### config.mk
export PLATFORM = asap7
export DESIGN_NAME = pool_scheduler
export DESIGN_NICKNAME = d
export VERILOG_FILES = /design/src/rtl/pool_scheduler.sv
export SDC_FILE = /design/constraint.sdc
export NUM_CORES = 1
export LEC_CHECK = 0
export ABC_AREA = 1
export BUFFER_PORTS_ARGS = -buffer_cell BUFx2_ASAP7_75t_R
export CORE_ASPECT_RATIO = 0.6
export CORE_MARGIN = 1.2
export CORE_UTILIZATION = 59
export CORNER = TC
export DETAILED_ROUTE_END_ITERATION = 6
export PLACE_DENSITY = 0.84
export SETUP_SLACK_MARGIN = 20.0
export SLEW_MARGIN = 15
export SYNTH_ARGS = -nofsm -noshare
export SYNTH_HDL_FRONTEND = slang
export SYNTH_SLANG_ARGS = --single-unit
### constraint.sdc
# times in ps, capacitances in fF
create_clock -name clk -period 320 [get_ports clk]
set_input_delay 32 -clock clk [delete_from_list [all_inputs] [get_ports clk]]
set_output_delay 32 -clock clk [all_outputs]
set_load 2 [all_outputs]
### src/rtl/pool_scheduler.sv
// Round-robin arbiter that time-shares one pooling engine between NUM_REQ
// requesters, sequencing engine reset, clock enable, completion and timeout.
module pool_scheduler #(
  parameter int NUM_REQ        = 2,
  parameter int TIMEOUT_CYCLES = 1024,
  parameter int CNT_W          = 11,
  parameter int SEL_W          = 3
) (
  input  logic               clk,
  input  logic               rst_n,
  input  logic [NUM_REQ-1:0] req,
  output logic [NUM_REQ-1:0] grant,
  output logic [SEL_W-1:0]   sel,
  output logic [NUM_REQ-1:0] done,
  output logic               err,
  output logic               busy,
  output logic               eng_rst_n,
  output logic               eng_clken,
  input  logic               eng_valid
);

  typedef enum logic [1:0] {IDLE, CLR, RUN, HOLD} state_t;

  localparam logic [CNT_W-1:0] CNT_LAST = CNT_W'(TIMEOUT_CYCLES - 1);

  state_t             state;
  logic [CNT_W-1:0]   cnt;
  logic [SEL_W-1:0]   last_idx;
  int unsigned        last_int;
  logic [SEL_W-1:0]   win_idx;
  logic [NUM_REQ-1:0] win_onehot;
  logic               win_vld;
  logic               req_hit;

  assign last_int = 32'(last_idx);
  // grant is one-hot at sel while a job is active, so this is req[sel]
  assign req_hit  = |(req & grant);

  // Round-robin: first search above last_idx, then wrap to the low indices.
  always_comb begin
    win_idx    = '0;
    win_onehot = '0;
    win_vld    = 1'b0;
    for (int unsigned j = 0; j < NUM_REQ; j++) begin
      if (!win_vld && req[j] && (j > last_int)) begin
        win_vld       = 1'b1;
        win_idx       = SEL_W'(j);
        win_onehot[j] = 1'b1;
      end
    end
    for (int unsigned j = 0; j < NUM_REQ; j++) begin
      if (!win_vld && req[j] && (j <= last_int)) begin
        win_vld       = 1'b1;
        win_idx       = SEL_W'(j);
        win_onehot[j] = 1'b1;
      end
    end
  end

  always_ff @(posedge clk) begin
    if (!rst_n) begin
      state     <= IDLE;
      grant     <= '0;
      sel       <= '0;
      done      <= '0;
      err       <= 1'b0;
      busy      <= 1'b0;
      eng_clken <= 1'b0;
      eng_rst_n <= 1'b0;
      cnt       <= '0;
      last_idx  <= SEL_W'(NUM_REQ - 1);
    end else begin
      done <= '0;
      err  <= 1'b0;
      case (state)
        IDLE: begin
          if (win_vld) begin
            state     <= CLR;
            grant     <= win_onehot;
            sel       <= win_idx;
            eng_rst_n <= 1'b0;
            busy      <= 1'b1;
          end else begin
            grant     <= '0;
            eng_clken <= 1'b0;
            eng_rst_n <= 1'b1;
            busy      <= 1'b0;
          end
        end
        CLR: begin
          eng_rst_n <= 1'b1;
          eng_clken <= 1'b1;
          cnt       <= '0;
          state     <= RUN;
        end
        RUN: begin
          // Priority: abort, then result valid, then timeout.
          if (!req_hit) begin
            eng_clken <= 1'b0;
            grant     <= '0;
            last_idx  <= sel;
            busy      <= 1'b0;
            state     <= IDLE;
          end else if (eng_valid) begin
            done      <= grant;
            eng_clken <= 1'b0;
            state     <= HOLD;
          end else if (cnt == CNT_LAST) begin
            err       <= 1'b1;
            eng_clken <= 1'b0;
            grant     <= '0;
            last_idx  <= sel;
            busy      <= 1'b0;
            state     <= IDLE;
          end else begin
            cnt <= cnt + 1'b1;
          end
        end
        HOLD: begin
          if (!req_hit) begin
            grant    <= '0;
            last_idx <= sel;
            busy     <= 1'b0;
            state    <= IDLE;
          end
        end
        default: state <= IDLE;
      endcase
    end
  end

endmodule

---- Yosys cells after proc, flatten, opt, wreduce, memory -nomap -nowiden ----
Index checks and enable logic that the tools add are counted.
storage, ports and cells
  memories kept ........................... 0
  register bits after elaboration ......... 27
  output and inout port bits .............. 11
  logic and storage cells ................. 91
  latch bits .............................. 0
  memory bits (read-only) ................. 0
  bits of input ports ..................... 5
  RAM bits ................................ 0
cells by class
  bitwise gates (word level) .............. 4
  eq/ne operators ......................... 13
  mux-type cells .......................... 40
  shifts and indexed selects .............. 0
  reductions and logical operators ........ 21
  multipliers ............................. 0
  magnitude comparators ................... 2
  $add $sub $neg .......................... 1
  divide/modulo/power cells ............... 0
operators by type and width
  cell                     number
  $mux W11                 3
  $pmux W11 S2             1
  $mux W1                  17
  $mux W2                  8
  $reduce_and A4 Y1        4
  $mux W3                  5
  $ne A2 B2 Y1 const B     6
  $add A11 B1 Y11 const B  1
  $eq A11 B10 Y1 const B   1
  $pmux W2 S4              1
  $ne A3 B3 Y1 const B     2
  $pmux W1 S3              2
  $pmux W2 S3              1
  $pmux W3 S2              1
  $reduce_and A3 Y1        2
  $reduce_bool A2 Y1       3
  $reduce_bool A3 Y1       2
  $eq A2 B2 Y1 const B     2
  $logic_and A1 B1 Y1      4
  $ne A4 B4 Y1 const B     1
  $reduce_or A4 Y1         1
  $gt A1 B3 Y1 const A     1
  $le A1 B3 Y1 const A     1
  $not A1 Y1               3
  7 further kinds          8

---- Longest topological paths before layout ----
Gate-level depths: netlist of the first run.
  word-level depth ........................ 12
  mapped depth ............................ 8
  depth with buffers taken out ............ 8

---- Least setup slack after synthesis of the first run ----
Ideal clock, no wire load.
  path type ............................... reg-to-reg
  from .................................... reg cnt[0]
  to ...................................... reg cnt[1]
  buffers on the path ..................... 0
  path slack .............................. 35.5 ps
  clock period less this slack ............ 284.5 ps
  cell stages (with the launch flop) ...... 8
  setup time .............................. 20.5 ps
  data arrival time ....................... 263.9 ps
  data required time ...................... 299.5 ps
  cells stage by stage .................... DFFHQNx1 -> NOR2x2 -> NAND2x2 -> NOR2x2 -> AOI21x1 -> AOI21x1 -> AND2x2 -> NOR2x2
between the ends
  word-level cells in the longest chain between the ends .. 5
  elaborated cells between the ends (all ways) .. 8
  classes of those cells .................. add/sub: 1; eq/ne: 2; mux: 4; reduce/logical: 1
ends and longest elaborated chain
  item                    RTL line  text
  from (decl)             27        logic [CNT_W-1:0] cnt;
  from (signal assigned)  116       cnt <= cnt + 1'b1;
  $add A11 B1 Y11         116
  $mux W11                108       end else if (cnt == CNT_LAST) begin
  $mux W11                104       end else if (eng_valid) begin
  $mux W11                98        if (!req_hit) begin
  $pmux W11 S2            75        case (state)
Parallel ways exist; a longest one is shown, timed or not. The select of a mux whose other input is x is not followed.
A chain may end at the register's enable or synchronous reset.

---- Final worst setup path of the first run ----
  from .................................... reg cnt[0]
  to ...................................... reg cnt[0]
The elaborated chain is that of the path after synthesis.

==> summary.json, run 1 <==
{
  "status": "finished clean",
  "layout-area-overhead-vs-synth_pct": 10.9,
  "synth-adder-area-share": 0,
  "worst-r2r-setup-slack_ps": 30,
  "clock_sinks": 23,
  "first_pass_grt_wire_length_um": 638,
  "vias": 1519,
  "cts_made_buffers": 3,
  "postSynthAreaPerCell_um2": 0.117,
  "floorplan.rows": 16,
  "combinational_family_with_the_most_area_after_synthesis": "compound AO/OA/AOI/OAI gates",
  "detailedRoute.firstPassIterationCount": 3,
  "drt-vias-per-instance": 6.49,
  "post_synth_num_cell_types": 23,
  "grt_max_degree": 13,
  "max_freq_mhz": 3450,
  "source_of_the_worst_register_to_register_timing_path": "cnt[0]",
  "fin_setup_tns_ps": 0,
  "mostFrequentLayoutCells": "34 x INVx1_ASAP7_75t_R, 26 x NAND2x1_ASAP7_75t_R, 26 x AOI21x1_ASAP7_75t_R",
  "critical_path.max_fanout": 7,
  "timing.critical_path.required_ps": 358,
  "insertedDiodeCount": 0,
  "reg2reg_to": "cnt[0]",
  "synth-xor-area-share": 0.00751,
  "clk_root_buffer_cell": "BUFx2_ASAP7_75t_R",
  "cts.clk_slew.worst_paths_ps": 40,
  "yosys_warnings": 1,
  "post_synth_design_cell_area_um2": 21.4,
  "tritoncts": "built",
  "detail_route.wl_per_cell_um": 1.62,
  "die-height_um": 7.06,
  "final_replace_weighted_congestion": 0.538,
  "worstSetupEndpointType": "flip-flop",
  "post_layout_cell_count": 234,
  "criticalPathCategory": "flip-flop to flip-flop",
  "crit_path_setup_slack_layout_ps": 30.0,
  "design.core.area_um2": 33.4,
  "cellLeakagePower_nw": 19.4,
  "synth-compound-area-share": 0.296,
  "worst_pin_slew_ps": 126,
  "powerDensity_nw_per_um2": 8280,
  "place_inst": 229,
  "finalNetCount": 208,
  "ctsLongestPathBuffers": 2,
  "drive_above_1_share": 0.213,
  "timing.clock.skew_ps": 5.87,
  "drt_wl_total_um": 379,
  "pre_cts_ws_ps": 32.4,
  "detailed_place_hpwl_um": 315,
  "worstHoldPathType": "input pin to flip-flop",
  "port-buffer-count": 13,
  "drtIter0Drc": 19,
  "ir_worst_vdd_mv": 2.48,
  "track_usage": 0.0700,
  "synth-seq-area-share": 0.314,
  "synthesis.instances": 183,
  "clock_latency_of_the_later_clocked_register_in_the_worst_skew_pair_ps": 50,
  "grt_overflow_total": 0,
  "maxCapViolCount": 0,
  "synth-simple-area-share": 0.293,
  "post-route-min-period_ps": 290,
  "cts-hold-fix-buffers": 0,
  "multi_input_comb_area_um2": 12.7,
  "post_cts_resized": 0,
  "fillerInstances": 167,
  "rsz0062_at_grt": "false",
  "yosys_register_bits": 23,
  "cp_data_arrival_time_ps": 328,
  "final-hold-violation-count": 0,
  "worst_setup_path_startpoint": "cnt[0]",
  "width_of_the_die_um": 10.2,
  "worstSetupEndpoint": "cnt[0]",
  "remaining_antenna_violation_count": 0,
  "worst_setup_path_start_kind": "flip-flop",
  "setup-violations-final": 0,
  "final_common_cell": "INVx1_ASAP7_75t_R",
  "r2r_cells": 6,
  "grt_pass1_vias": 1405,
  "fin_crit_sh": 0.906,
  "timing.final.max_slew_violations": 0,
  "ff_latch_area_um2": 6.71,
  "ioPinCount": 16,
  "relSlewSlack": 0.607,
  "design.die.area_um2": 71.8,
  "starting_density_of_the_core": 0.640,
  "drc_errors": 0,
  "htree_levels": 1
}
[critical path: stages (launching register included)]
cell	delay, ps
DFFHQNx1_ASAP7_75t_R	77
NOR2x2_ASAP7_75t_R	34
NAND2x2_ASAP7_75t_R	35
NOR2x2_ASAP7_75t_R	23
AOI211x1_ASAP7_75t_R	64
OAI21x1_ASAP7_75t_R	25
AOI21x1_ASAP7_75t_R	18
[per-stage QoR]
step	hold WS, ps	instance area, um^2	total power, W	utilization
final	12.3	23.7	0.000196	0.710
after global routing	10.2	23.7	0.000202	0.710
after CTS	10.4	23.6	0.000197	0.707
after detailed placement	62.2	23.3	0.000162	0.698
after global placement	62.0	23.3	0.000161	0.698
after floorplan	53.0	21.4	0.000149	-
[Yosys cell counts (all sizes together)]
cell type / n / area, um^2
INV: 35 / 1.55
NAND2: 28 / 2.57
AOI21: 26 / 3.03
DFFHQN: 23 / 6.71
OAI21: 18 / 2.10
NOR2: 16 / 1.63
AND3: 7 / 0.612
AND2: 6 / 0.525
OA21: 5 / 0.510
BUF: 4 / 0.335
AO21: 3 / 0.262
NAND3: 2 / 0.321
NOR3: 2 / 0.321
OA211: 2 / 0.233
OR3: 2 / 0.175
AND4: 1 / 0.102
AOI211: 1 / 0.175
TIELO: 1 / 0.0437
XOR2: 1 / 0.160
[per-layer routing]
metal  wire length, um  global-route usage  vias to the layer above
M4                  46              0.0287                       14
M5                   8              0.0174                        0
M6                   0                   0                        0
M2                 151               0.167                      790
M1                   -                   -                      617
M3                 172               0.129                       98
M7                   0                   0                        -
[cells by family after synthesis]
family | count (synthesis)
and+or+nand+nor | 64
other | 1
AOI/OAI and AO/OA | 55
xor gates and xnor gates | 1
DFF | 23
buffers and inverters | 39
[how the worst min path moves through the flow]
| stage | endpoint | slack, ps | start | depth (start not counted) |
|---|---|---|---|---|
| 2_1_floorplan | cnt[0] | 53 | eng_valid | 2 |
| 3_3_place_gp | err | 62 | cnt[10] | 1 |
| 3_5_place_dp | err | 62 | cnt[10] | 1 |
| 4_1_cts | cnt[1] | 10 | rst_n | 3 |
| 5_1_grt | cnt[0] | 10 | rst_n | 3 |
| 6_report | cnt[9] | 12 | rst_n | 3 |
[final cells by class]
cell class | instances | area share
multi-input combinational | 120 | 0.538
sequential | 23 | 0.283
inverter | 35 | 0.0653
timing repair buffer | 18 | 0.0585
tap | 32 | 0.0394
clock buffer | 4 | 0.0123
tie | 2 | 0.00369
[report_power, final]
group	leakage [nW]	internal (W)	switching, W
Sequential	5.09	0.0000936	0.00000456
Clock	0.273	0.0000128	0.0000254
Combinational	14.0	0.0000203	0.0000394
[repair_timing]
action	4_1_cts	5_1_grt
setup buffers	0	1
setup endpoints to repair	0	3
hold endpoints to repair	0	0
[registers in the layout (all words and copies together), names as in the netlist]
| name | count |
|---|---|
| cnt | 11 |
| done | 2 |
| grant | 2 |
| state | 2 |
| busy | 1 |
| eng_clken | 1 |
| eng_rst_n | 1 |
| err | 1 |
| last_idx | 1 |
| sel | 1 |
Power figures use the tool's default switching activity.
==> inputs of run 2 (changes only) <==
--- a/config.mk
+++ b/config.mk
@@ -7,12 +7,15 @@
 export LEC_CHECK = 0
 export ABC_AREA = 1
 export BUFFER_PORTS_ARGS = -buffer_cell BUFx2_ASAP7_75t_R
+export CELL_PAD_IN_SITES_DETAIL_PLACEMENT = 0
+export CELL_PAD_IN_SITES_GLOBAL_PLACEMENT = 1
 export CORE_ASPECT_RATIO = 0.6
 export CORE_MARGIN = 1.2
-export CORE_UTILIZATION = 59
+export CORE_UTILIZATION = 46
 export CORNER = TC
 export DETAILED_ROUTE_END_ITERATION = 6
 export PLACE_DENSITY = 0.84
+export REMOVE_ABC_BUFFERS = 1
 export SETUP_SLACK_MARGIN = 20.0
 export SLEW_MARGIN = 15
 export SYNTH_ARGS = -nofsm -noshare
==> constraint.sdc (replaced) <==
# times in ps, capacitances in fF
create_clock -name clk -period 320 [get_ports clk]
set_input_delay 64 -clock clk [delete_from_list [all_inputs] [get_ports clk]]
set_output_delay 64 -clock clk [all_outputs]
set_load 2 [all_outputs]
==> summary.json, run 2 (synthesized netlist as in run 1, its figures left out) <==
{
  "grt_max_degree": {"value": 13, "change": "unchanged"},
  "drt-vias-per-instance": {"value": 6.39, "change": "was 6.49"},
  "final_replace_weighted_congestion": {"value": 0.566, "change": "was 0.538"},
  "topRoutingLayerUsed": {"value": "M5", "change": "unchanged"},
  "worst_setup_path_start_kind": {"value": "flip-flop", "change": "unchanged"},
  "setup-violations-final": {"value": 0, "change": "unchanged"},
  "ioPinCount": {"value": 16, "change": "unchanged"},
  "clock_latency_of_the_later_clocked_register_in_the_worst_skew_pair": {"value": 49, "unit": "ps", "change": "was 50 ps"},
  "timing.clock.skew": {"value": 4.68, "unit": "ps", "change": "was 5.87 ps"},
  "worst-r2r-setup-slack": {"value": 49, "unit": "ps", "change": "was 30 ps"},
  "starting_density_of_the_core": {"value": 0.502, "change": "was 0.640"},
  "drtIter0Drc": {"value": 24, "change": "was 19"},
  "design.core.area": {"value": 42.5, "unit": "um^2", "change": "was 33.4 um^2"},
  "rsz0062_at_grt": {"value": "false", "change": "unchanged"},
  "mostFrequentLayoutCells": {"value": "34 x INVx1_ASAP7_75t_R, 26 x NAND2x1_ASAP7_75t_R, 26 x AOI21x1_ASAP7_75t_R", "change": "unchanged"},
  "layout-area-overhead-vs-synth": {"value": 12.9, "unit": "%", "change": "was 10.9%"},
  "m3WireLength": {"value": 168, "unit": "um", "change": "was 172 um"},
  "final-hold-violation-count": {"value": 0, "change": "unchanged"},
  "timing.critical_path.required": {"value": 361, "unit": "ps", "change": "was 358 ps"},
  "status": {"value": "finished clean", "change": "unchanged"},
  "share_comb_of_total_power": {"value": 0.320, "change": "was 0.305"},
  "routed-wl-m4": {"value": 44, "unit": "um", "change": "was 46 um"},
  "insertedDiodeCount": {"value": 0, "change": "unchanged"},
  "port-buffer-count": {"value": 13, "change": "unchanged"},
  "cp_data_arrival_time": {"value": 312, "unit": "ps", "change": "was 328 ps"},
  "cts-hold-fix-buffers": {"value": 0, "change": "unchanged"},
  "track_usage": {"value": 0.0591, "change": "was 0.0700"},
  "design.die.area": {"value": 86.0, "unit": "um^2", "change": "was 71.8 um^2"},
  "powerDensity": {"value": 8330, "unit": "nW/um^2", "change": "was 8280 nW/um^2"},
  "maxCapViolCount": {"value": 0, "change": "unchanged"},
  "fin_hold_ws": {"value": 42.3, "unit": "ps", "change": "was 12.3 ps"},
  "clock_sinks": {"value": 23, "change": "unchanged"},
  "netSwitchingFraction": {"value": 0.353, "change": "was 0.354"},
  "power.total": {"value": 0.000201, "unit": "W", "change": "was 0.000196 W"},
  "regMostFlops": {"value": "cnt", "change": "unchanged"},
  "finalNetCount": {"value": 211, "change": "was 208"},
  "m2Wirelength": {"value": 166, "unit": "um", "change": "was 151 um"},
  "first_pass_grt_wire_length": {"value": 653, "unit": "um", "change": "was 638 um"},
  "ir_worst_vdd": {"value": 2.59, "unit": "mV", "change": "was 2.48 mV"},
  "cpPeakStageDelay": {"value": 73, "unit": "ps", "change": "was 77 ps"},
  "post_cts_resized": {"value": 0, "change": "unchanged"},
  "grt_overflow_total": {"value": 0, "change": "unchanged"},
  "floorplan.rows": {"value": 18, "change": "was 16"},
  "htree_levels": {"value": 1, "change": "unchanged"},
  "max_freq": {"value": 3690, "unit": "MHz", "change": "was 3450 MHz"},
  "pwr-share-clk": {"value": 0.191, "change": "was 0.195"},
  "post-route-min-period": {"value": 271, "unit": "ps", "change": "was 290 ps"},
  "worstSetupEndpointType": {"value": "flip-flop", "change": "unchanged"},
  "final_common_cell": {"value": "INVx1_ASAP7_75t_R", "change": "unchanged"},
  "timing.final.max_slew_violations": {"value": 0, "change": "unchanged"},
  "crit_path_setup_slack_layout": {"value": 49.2, "unit": "ps", "change": "was 30.0 ps"},
  "drive_above_1_share": {"value": 0.224, "change": "was 0.213"},
  "fin_crit_sh": {"value": 0.846, "change": "was 0.906"},
  "tritoncts": {"value": "built", "change": "unchanged"},
  "criticalPathCategory": {"value": "flip-flop to flip-flop", "change": "unchanged"},
  "cts_made_buffers": {"value": 3, "change": "unchanged"},
  "grt_pass1_vias": {"value": 1396, "change": "was 1,405"},
  "timing.critical_path.cells": {"value": "INVx1, NOR2x2, OAI21x1, AOI21x1, AOI21x1, BUFx3, OAI21x1, NOR2x2", "change": "was NOR2x2, NAND2x2, NOR2x2, AOI211x1, OAI21x1, AOI21x1"},
  "worstHoldPathType": {"value": "input pin to flip-flop", "change": "unchanged"},
  "vias": {"value": 1539, "change": "was 1,519"},
  "detailed_place_hpwl": {"value": 320, "unit": "um", "change": "was 315 um"},
  "worst_path_max_delay_cell": {"value": "DFFHQNx1_ASAP7_75t_R", "change": "unchanged"},
  "drt_wl_total": {"value": 389, "unit": "um", "change": "was 379 um"},
  "detailedRoute.firstPassIterationCount": {"value": 3, "change": "unchanged"},
  "largest_reg_flops": {"value": 11, "change": "unchanged"},
  "power.share.sequential": {"value": 0.489, "change": "was 0.501"},
  "finalCoreUtilization": {"value": 0.567, "change": "was 0.710"},
  "width_of_the_die": {"value": 11.2, "unit": "um", "change": "was 10.2 um"},
  "total_switching_power": {"value": 0.0000710, "unit": "W", "change": "was 0.0000693 W"},
  "detail_route.wl_per_cell": {"value": 1.61, "unit": "um", "change": "was 1.62 um"},
  "relSlewSlack": {"value": 0.621, "change": "was 0.607"},
  "fin_setup_tns": {"value": 0, "unit": "ps", "change": "unchanged"},
  "ctsLongestPathBuffers": {"value": 2, "change": "unchanged"},
  "cellLeakagePower": {"value": 19.9, "unit": "nW", "change": "was 19.4 nW"},
  "cts.clk_slew.worst_paths": {"value": 39, "unit": "ps", "change": "was 40 ps"},
  "critical_path.max_fanout": {"value": 6, "change": "was 7"},
  "die-height": {"value": 7.68, "unit": "um", "change": "was 7.06 um"},
  "drc_errors": {"value": 0, "change": "unchanged"},
  "cell_internal_power_dissipation": {"value": 0.000130, "unit": "W", "change": "was 0.000127 W"},
  "pre_cts_ws": {"value": 31.5, "unit": "ps", "change": "was 32.4 ps"},
  "worst_pin_slew": {"value": 121, "unit": "ps", "change": "was 126 ps"},
  "remaining_antenna_violation_count": {"value": 0, "change": "unchanged"},
  "clk_root_buffer_cell": {"value": "BUFx2_ASAP7_75t_R", "change": "unchanged"}
}
-- run 2: cell types whose count changed in the layout (fill, tap and decap cells not counted), sizes merged --
cell  change
BUF       +3
-- run 2: layout make-up --
class / count / area (um^2)
fillers: 230 / 18.4
multi-input cells: 120 / 12.7
flip-flops and latches: 23 / 6.71
repair buffers: 21 / 1.71
inverters: 35 / 1.55
well taps: 36 / 1.05
clock buffers: 4 / 0.292
tie cells: 2 / 0.0875
-- run 2: worst paths after layout --
| check | cells past startpoint | to | from |
|---|---|---|---|
| max | 8 | cnt[1] | state[0] |
| max reg2reg | 8 | cnt[1] | state[0] |
| min reg2reg | 1 | err | cnt[10] |
| min | 3 | cnt[0] | rst_n |
-- run 2: critical path, delay by kind of cell (launching register included) --
family / cells / cell delay, ps
flip-flops: 1 / 73
AO/OA/AOI/OAI: 4 / 98
AND/OR/NAND/NOR: 2 / 35
buffers and inverters: 2 / 55
-- run 2: through the flow --
stage          std cells  instance area [um^2]
2_1_floorplan        180                  21.1
3_3_place_gp         233                  23.4
3_5_place_dp         233                  23.4
4_1_cts              237                  23.7
5_1_grt              241                  24.1
6_report             241                  24.1
-- run 2: power groups by stage --
stage               clock network, W  logic (W)  registers [W]
floorplan                          0  0.0000457       0.000102
global placement                   0  0.0000583       0.000102
detailed placement                 0  0.0000588       0.000102
CTS                        0.0000387  0.0000590      0.0000982
global route               0.0000415  0.0000673      0.0000988
finish                     0.0000384  0.0000643      0.0000983
-- run 2: layer usage --
| metal | vias up | GRT usage |
|---|---|---|
| M7 | - | 0 |
| M6 | 0 | 0 |
| M5 | 0 | 0.00947 |
| M4 | 14 | 0.0236 |
| M3 | 91 | 0.106 |
| M2 | 811 | 0.149 |
| M1 | 623 | - |
-- run 2: what timing repair did --
action,CTS,global route
hold endpoints to repair,0,0
setup endpoints to repair,0,1
setup buffers,0,4
==> inputs of run 3 (changes only) <==
--- a/config.mk
+++ b/config.mk
@@ -5,16 +5,16 @@
 export SDC_FILE = /design/constraint.sdc
 export NUM_CORES = 1
 export LEC_CHECK = 0
-export ABC_AREA = 1
+export ABC_AREA = 0
 export BUFFER_PORTS_ARGS = -buffer_cell BUFx2_ASAP7_75t_R
 export CELL_PAD_IN_SITES_DETAIL_PLACEMENT = 0
 export CELL_PAD_IN_SITES_GLOBAL_PLACEMENT = 1
 export CORE_ASPECT_RATIO = 0.6
 export CORE_MARGIN = 1.2
-export CORE_UTILIZATION = 46
+export CORE_UTILIZATION = 45
 export CORNER = TC
 export DETAILED_ROUTE_END_ITERATION = 6
-export PLACE_DENSITY = 0.84
+export PLACE_DENSITY = 0.83
 export REMOVE_ABC_BUFFERS = 1
 export SETUP_SLACK_MARGIN = 20.0
 export SLEW_MARGIN = 15
==> constraint.sdc (replaced) <==
# times in ps, capacitances in fF
create_clock -name clk -period 250 [get_ports clk]
set_input_delay 50 -clock clk [delete_from_list [all_inputs] [get_ports clk]]
set_output_delay 50 -clock clk [all_outputs]
set_load 2 [all_outputs]
==> summary.json, run 3 <==
{
  "status": {"value": "finished, violations left", "change": "was finished clean"},
  "violations": "negative setup slack",
  "share_comb_of_total_power": {"value": 0.253, "change": "was 0.320"},
  "relSlewSlack": {"value": 0.720, "change": "was 0.621"},
  "htree_levels": {"value": 1, "change": "unchanged"},
  "post-route-min-period": {"value": 259, "unit": "ps", "change": "was 271 ps"},
  "fillerInstances": {"value": 204, "change": "was 230"},
  "final_common_cell": {"value": "BUFx3_ASAP7_75t_R", "change": "was INVx1_ASAP7_75t_R"},
  "clock_latency_of_the_later_clocked_register_in_the_worst_skew_pair": {"value": 49, "unit": "ps", "change": "about the same"},
  "drt-vias-per-instance": {"value": 6.60, "change": "was 6.39"},
  "synth.top_cell.area_share": {"value": 0.378, "change": "was 0.314"},
  "dpl-instance-area": {"value": 21.1, "unit": "um^2", "change": "was 23.4 um^2"},
  "pwr-share-clk": {"value": 0.219, "change": "was 0.191"},
  "synth_top_cells_by_area": {"value": "DFFHQNx1_ASAP7_75t_R 38%, INVx1_ASAP7_75t_R 6.7%, OAI21x1_ASAP7_75t_R 5.9%", "change": "was DFFHQNx1_ASAP7_75t_R 31%, AOI21x1_ASAP7_75t_R 14%, NAND2x1_ASAP7_75t_R 11%"},
  "drc_errors": {"value": 0, "change": "unchanged"},
  "power.total": {"value": 0.000223, "unit": "W", "change": "was 0.000201 W"},
  "detailed_place_hpwl": {"value": 257, "unit": "um", "change": "was 320 um"},
  "worstHoldPathType": {"value": "input pin to flip-flop", "change": "unchanged"},
  "fin_crit_sh": {"value": 1.04, "change": "was 0.846"},
  "multi_input_comb_area": {"value": 9.20, "unit": "um^2", "change": "was 12.7 um^2"},
  "floorplan.rows": {"value": 17, "change": "was 18"},
  "worst_path_max_delay_cell": {"value": "DFFHQNx1_ASAP7_75t_R", "change": "unchanged"},
  "insertedDiodeCount": {"value": 0, "change": "unchanged"},
  "grt_pass1_vias": {"value": 1366, "change": "was 1,396"},
  "timing.critical_path.cells": {"value": "OR5x1, OR4x1, NAND3x1, AND4x1, OA21x2", "change": "was INVx1, NOR2x2, OAI21x1, AOI21x1, AOI21x1, BUFx3, OAI21x1, NOR2x2"},
  "synthMostInstantiatedCell": {"value": "INVx1_ASAP7_75t_R", "change": "unchanged"},
  "asyncSetResetFlopFracSynth": {"value": 0, "change": "unchanged"},
  "clock_sinks": {"value": 23, "change": "unchanged"},
  "criticalPathCategory": {"value": "flip-flop to flip-flop", "change": "unchanged"},
  "netSwitchingFraction": {"value": 0.295, "change": "was 0.353"},
  "fin_setup_tns": {"value": -57.8, "unit": "ps", "change": "was 0 ps"},
  "detailedRoute.firstPassIterationCount": {"value": 4, "change": "was 3"},
  "die-height": {"value": 7.27, "unit": "um", "change": "was 7.68 um"},
  "post_synth_design_cell_area": {"value": 17.8, "unit": "um^2", "change": "was 21.4 um^2"},
  "vias": {"value": 1432, "change": "was 1,539"},
  "detail_route.wl_per_cell": {"value": 1.52, "unit": "um", "change": "was 1.61 um"},
  "worst_setup_path_start_kind": {"value": "flip-flop", "change": "unchanged"},
  "cp_top_family": {"value": "simple AND/OR/NAND/NOR gates", "change": "was compound AO/OA/AOI/OAI gates"},
  "ctsLongestPathBuffers": {"value": 2, "change": "unchanged"},
  "timing.final.max_slew_violations": {"value": 0, "change": "unchanged"},
  "ff_latch_area": {"value": 6.71, "unit": "um^2", "change": "unchanged"},
  "critical_path.max_fanout": {"value": 4, "change": "was 6"},
  "cpPeakStageDelay": {"value": 59, "unit": "ps", "change": "was 73 ps"},
  "final-hold-violation-count": {"value": 0, "change": "unchanged"},
  "mostFrequentLayoutCells": {"value": "27 x BUFx3_ASAP7_75t_R, 26 x INVx1_ASAP7_75t_R, 23 x DFFHQNx1_ASAP7_75t_R", "change": "was 34 x INVx1_ASAP7_75t_R, 26 x NAND2x1_ASAP7_75t_R, 26 x AOI21x1_ASAP7_75t_R"},
  "finalNetCount": {"value": 189, "change": "was 211"},
  "synth-seq-area-share": {"value": 0.378, "change": "was 0.314"},
  "maxCapViolCount": {"value": 0, "change": "unchanged"},
  "starting_density_of_the_core": {"value": 0.481, "change": "was 0.502"},
  "yosys_warnings": {"value": 1, "change": "unchanged"},
  "pre_cts_ws": {"value": -11.2, "unit": "ps", "change": "was 31.5 ps"},
  "drtIter0Drc": {"value": 28, "change": "was 24"},
  "cp_data_arrival_time": {"value": 299, "unit": "ps", "change": "was 312 ps"},
  "regMostFlops": {"value": "cnt", "change": "unchanged"},
  "post_synth_num_cell_types": {"value": 28, "change": "was 23"},
  "synthesis.instances": {"value": 145, "change": "was 183"},
  "ioPinCount": {"value": 16, "change": "unchanged"},
  "cts-hold-fix-buffers": {"value": 0, "change": "unchanged"},
  "ys_dominant_reg_cell": {"value": "DFFHQNx1_ASAP7_75t_R", "change": "unchanged"},
  "timing.critical_path.required": {"value": 291, "unit": "ps", "change": "was 361 ps"},
  "layout.cell_area.non_filler": {"value": 22.1, "unit": "um^2", "change": "was 24.1 um^2"},
  "post_synth_most_frequent_cells": {"value": "27 x INVx1_ASAP7_75t_R, 23 x DFFHQNx1_ASAP7_75t_R, 10 x AND3x1_ASAP7_75t_R", "change": "was 34 x INVx1_ASAP7_75t_R, 26 x AOI21x1_ASAP7_75t_R, 26 x NAND2x1_ASAP7_75t_R"},
  "power.share.sequential": {"value": 0.528, "change": "was 0.489"},
  "powerDensity": {"value": 10100, "unit": "nW/um^2", "change": "was 8330 nW/um^2"},
  "cellLeakagePower": {"value": 21.8, "unit": "nW", "change": "was 19.9 nW"},
  "ir_worst_vdd": {"value": 3.29, "unit": "mV", "change": "was 2.59 mV"},
  "clk_root_buffer_cell": {"value": "BUFx2_ASAP7_75t_R", "change": "unchanged"},
  "cell_internal_power_dissipation": {"value": 0.000157, "unit": "W", "change": "was 0.000130 W"},
  "grt_overflow_total": {"value": 0, "change": "unchanged"},
  "tritoncts": {"value": "built", "change": "unchanged"},
  "width_of_the_die": {"value": 10.5, "unit": "um", "change": "was 11.2 um"},
  "track_usage": {"value": 0.0573, "change": "was 0.0591"},
  "setup-violations-final": {"value": 15, "change": "was 0"},
  "drive_above_1_share": {"value": 0.388, "change": "was 0.224"},
  "remaining_antenna_violation_count": {"value": 0, "change": "unchanged"},
  "drt_wl_total": {"value": 330, "unit": "um", "change": "was 389 um"},
  "first_pass_grt_wire_length": {"value": 575, "unit": "um", "change": "was 653 um"},
  "grt_max_degree": {"value": 28, "change": "was 13"},
  "worst-r2r-setup-slack": {"value": -9, "unit": "ps", "change": "was 49 ps"},
  "worstSetupEndpointType": {"value": "flip-flop", "change": "unchanged"},
  "total_switching_power": {"value": 0.0000660, "unit": "W", "change": "was 0.0000710 W"},
  "cts_made_buffers": {"value": 3, "change": "unchanged"},
  "finalCoreUtilization": {"value": 0.599, "change": "was 0.567"},
  "yosys.area.top_type": {"value": "DFFHQNx1_ASAP7_75t_R", "change": "unchanged"},
  "timing.clock.skew": {"value": 4.96, "unit": "ps", "change": "was 4.68 ps"},
  "largest_reg_flops": {"value": 11, "change": "unchanged"},
  "cts.clk_slew.worst_paths": {"value": 40, "unit": "ps", "change": "was 39 ps"},
  "yosys_register_bits": {"value": 23, "change": "unchanged"},
  "worst_pin_slew": {"value": 89.5, "unit": "ps", "change": "was 121 ps"},
  "max_freq": {"value": 3860, "unit": "MHz", "change": "was 3690 MHz"},
  "timing.critical_path.buf_inv": {"value": 0, "change": "was 2"},
  "layout-area-overhead-vs-synth": {"value": 24.5, "unit": "%", "change": "was 12.9%"},
  "design.core.area": {"value": 36.9, "unit": "um^2", "change": "was 42.5 um^2"},
  "design.die.area": {"value": 76.3, "unit": "um^2", "change": "was 86.0 um^2"},
  "rsz0062_at_grt": {"value": "true", "change": "was false"},
  "port-buffer-count": {"value": 13, "change": "unchanged"},
  "crit_path_setup_slack_layout": {"value": -8.88, "unit": "ps", "change": "was 49.2 ps"},
  "postSynthAreaPerCell": {"value": 0.122, "unit": "um^2", "change": "was 0.117 um^2"},
  "final_replace_weighted_congestion": {"value": 0.542, "change": "was 0.566"}
}
## run 3: changes by cell type after synthesis, moves of 7 or more
cell and delta:
OAI21x1_ASAP7_75t_R -9, AOI21x1_ASAP7_75t_R -24, AO32x1_ASAP7_75t_R +7, INVx1_ASAP7_75t_R -7, NAND2x1_ASAP7_75t_R -22, NOR2x1_ASAP7_75t_R -8
## run 3: metal layers
layer | wire [um] | track usage | vias up
M4 | 31 | 0.0242 | 8
M6 | 0 | 0 | 0
M3 | 141 | 0.105 | 70
M2 | 151 | 0.140 | 776
M1 | - | - | 578
M7 | 0 | 0 | -
M5 | 6 | 0.00875 | 0
## run 3: power groups by stage
stage	clock network [W]	registers (W)	logic (W)
after floorplan	0	0.000124	0.0000343
after global placement	0	0.000123	0.0000549
after detailed placement	0	0.000123	0.0000552
after CTS	0.0000492	0.000118	0.0000566
after global routing	0.0000523	0.000118	0.0000601
final	0.0000489	0.000118	0.0000565
## run 3: path summary, 6_finish.rpt
| kind | from | to | cells past startpoint |
|---|---|---|---|
| min | eng_valid | err | 3 |
| min reg2reg | sel[0] | sel[0] | 1 |
| max reg2reg | cnt[4] | state[0] | 5 |
| max | cnt[4] | state[0] | 5 |
## run 3: cell type report
| class | count | area share |
|---|---|---|
| Timing Repair Buffer | 42 | 0.163 |
| Multi-Input combinational cell | 85 | 0.416 |
| Clock buffer | 4 | 0.0132 |
| Inverter | 27 | 0.0554 |
| Sequential cell | 23 | 0.303 |
| Tie cell | 2 | 0.00396 |
| Tap cell | 34 | 0.0449 |
## run 3: through the flow
stage,hold slack (ps),instances
floorplan,51.9,136
global placement,59.0,209
detailed placement,59.6,209
CTS,25.0,215
global route,25.4,217
finish,25.9,217
## run 3: kinds of logic (layout without fill, tap and decap cells)
kind of cell / count (synthesis) / in the layout / synth area share
AO/OA/AOI/OAI: 43 / 44 / 0.284
AND/OR/NAND/NOR: 41 / 41 / 0.216
buffers and inverters: 37 / 73 / 0.120
flip-flops: 23 / 23 / 0.378
other: 1 / 2 / 0.00246
## run 3: worst reg2reg max path, stage by stage (launching register included)
cell and delay [ps]:
DFFHQNx1_ASAP7_75t_R 59, OR5x1_ASAP7_75t_R 55, OR4x1_ASAP7_75t_R 54, NAND3x1_ASAP7_75t_R 30, AND4x1_ASAP7_75t_R 33, OA21x2_ASAP7_75t_R 22
## run 3: repair_timing
action / 4_1_cts / 5_1_grt
setup buffers: 1 / 2
pin swaps: 11 / 4
setup endpoints to repair: 19 / 19
cloned: 1 / 0
gates resized for setup: 1 / 5
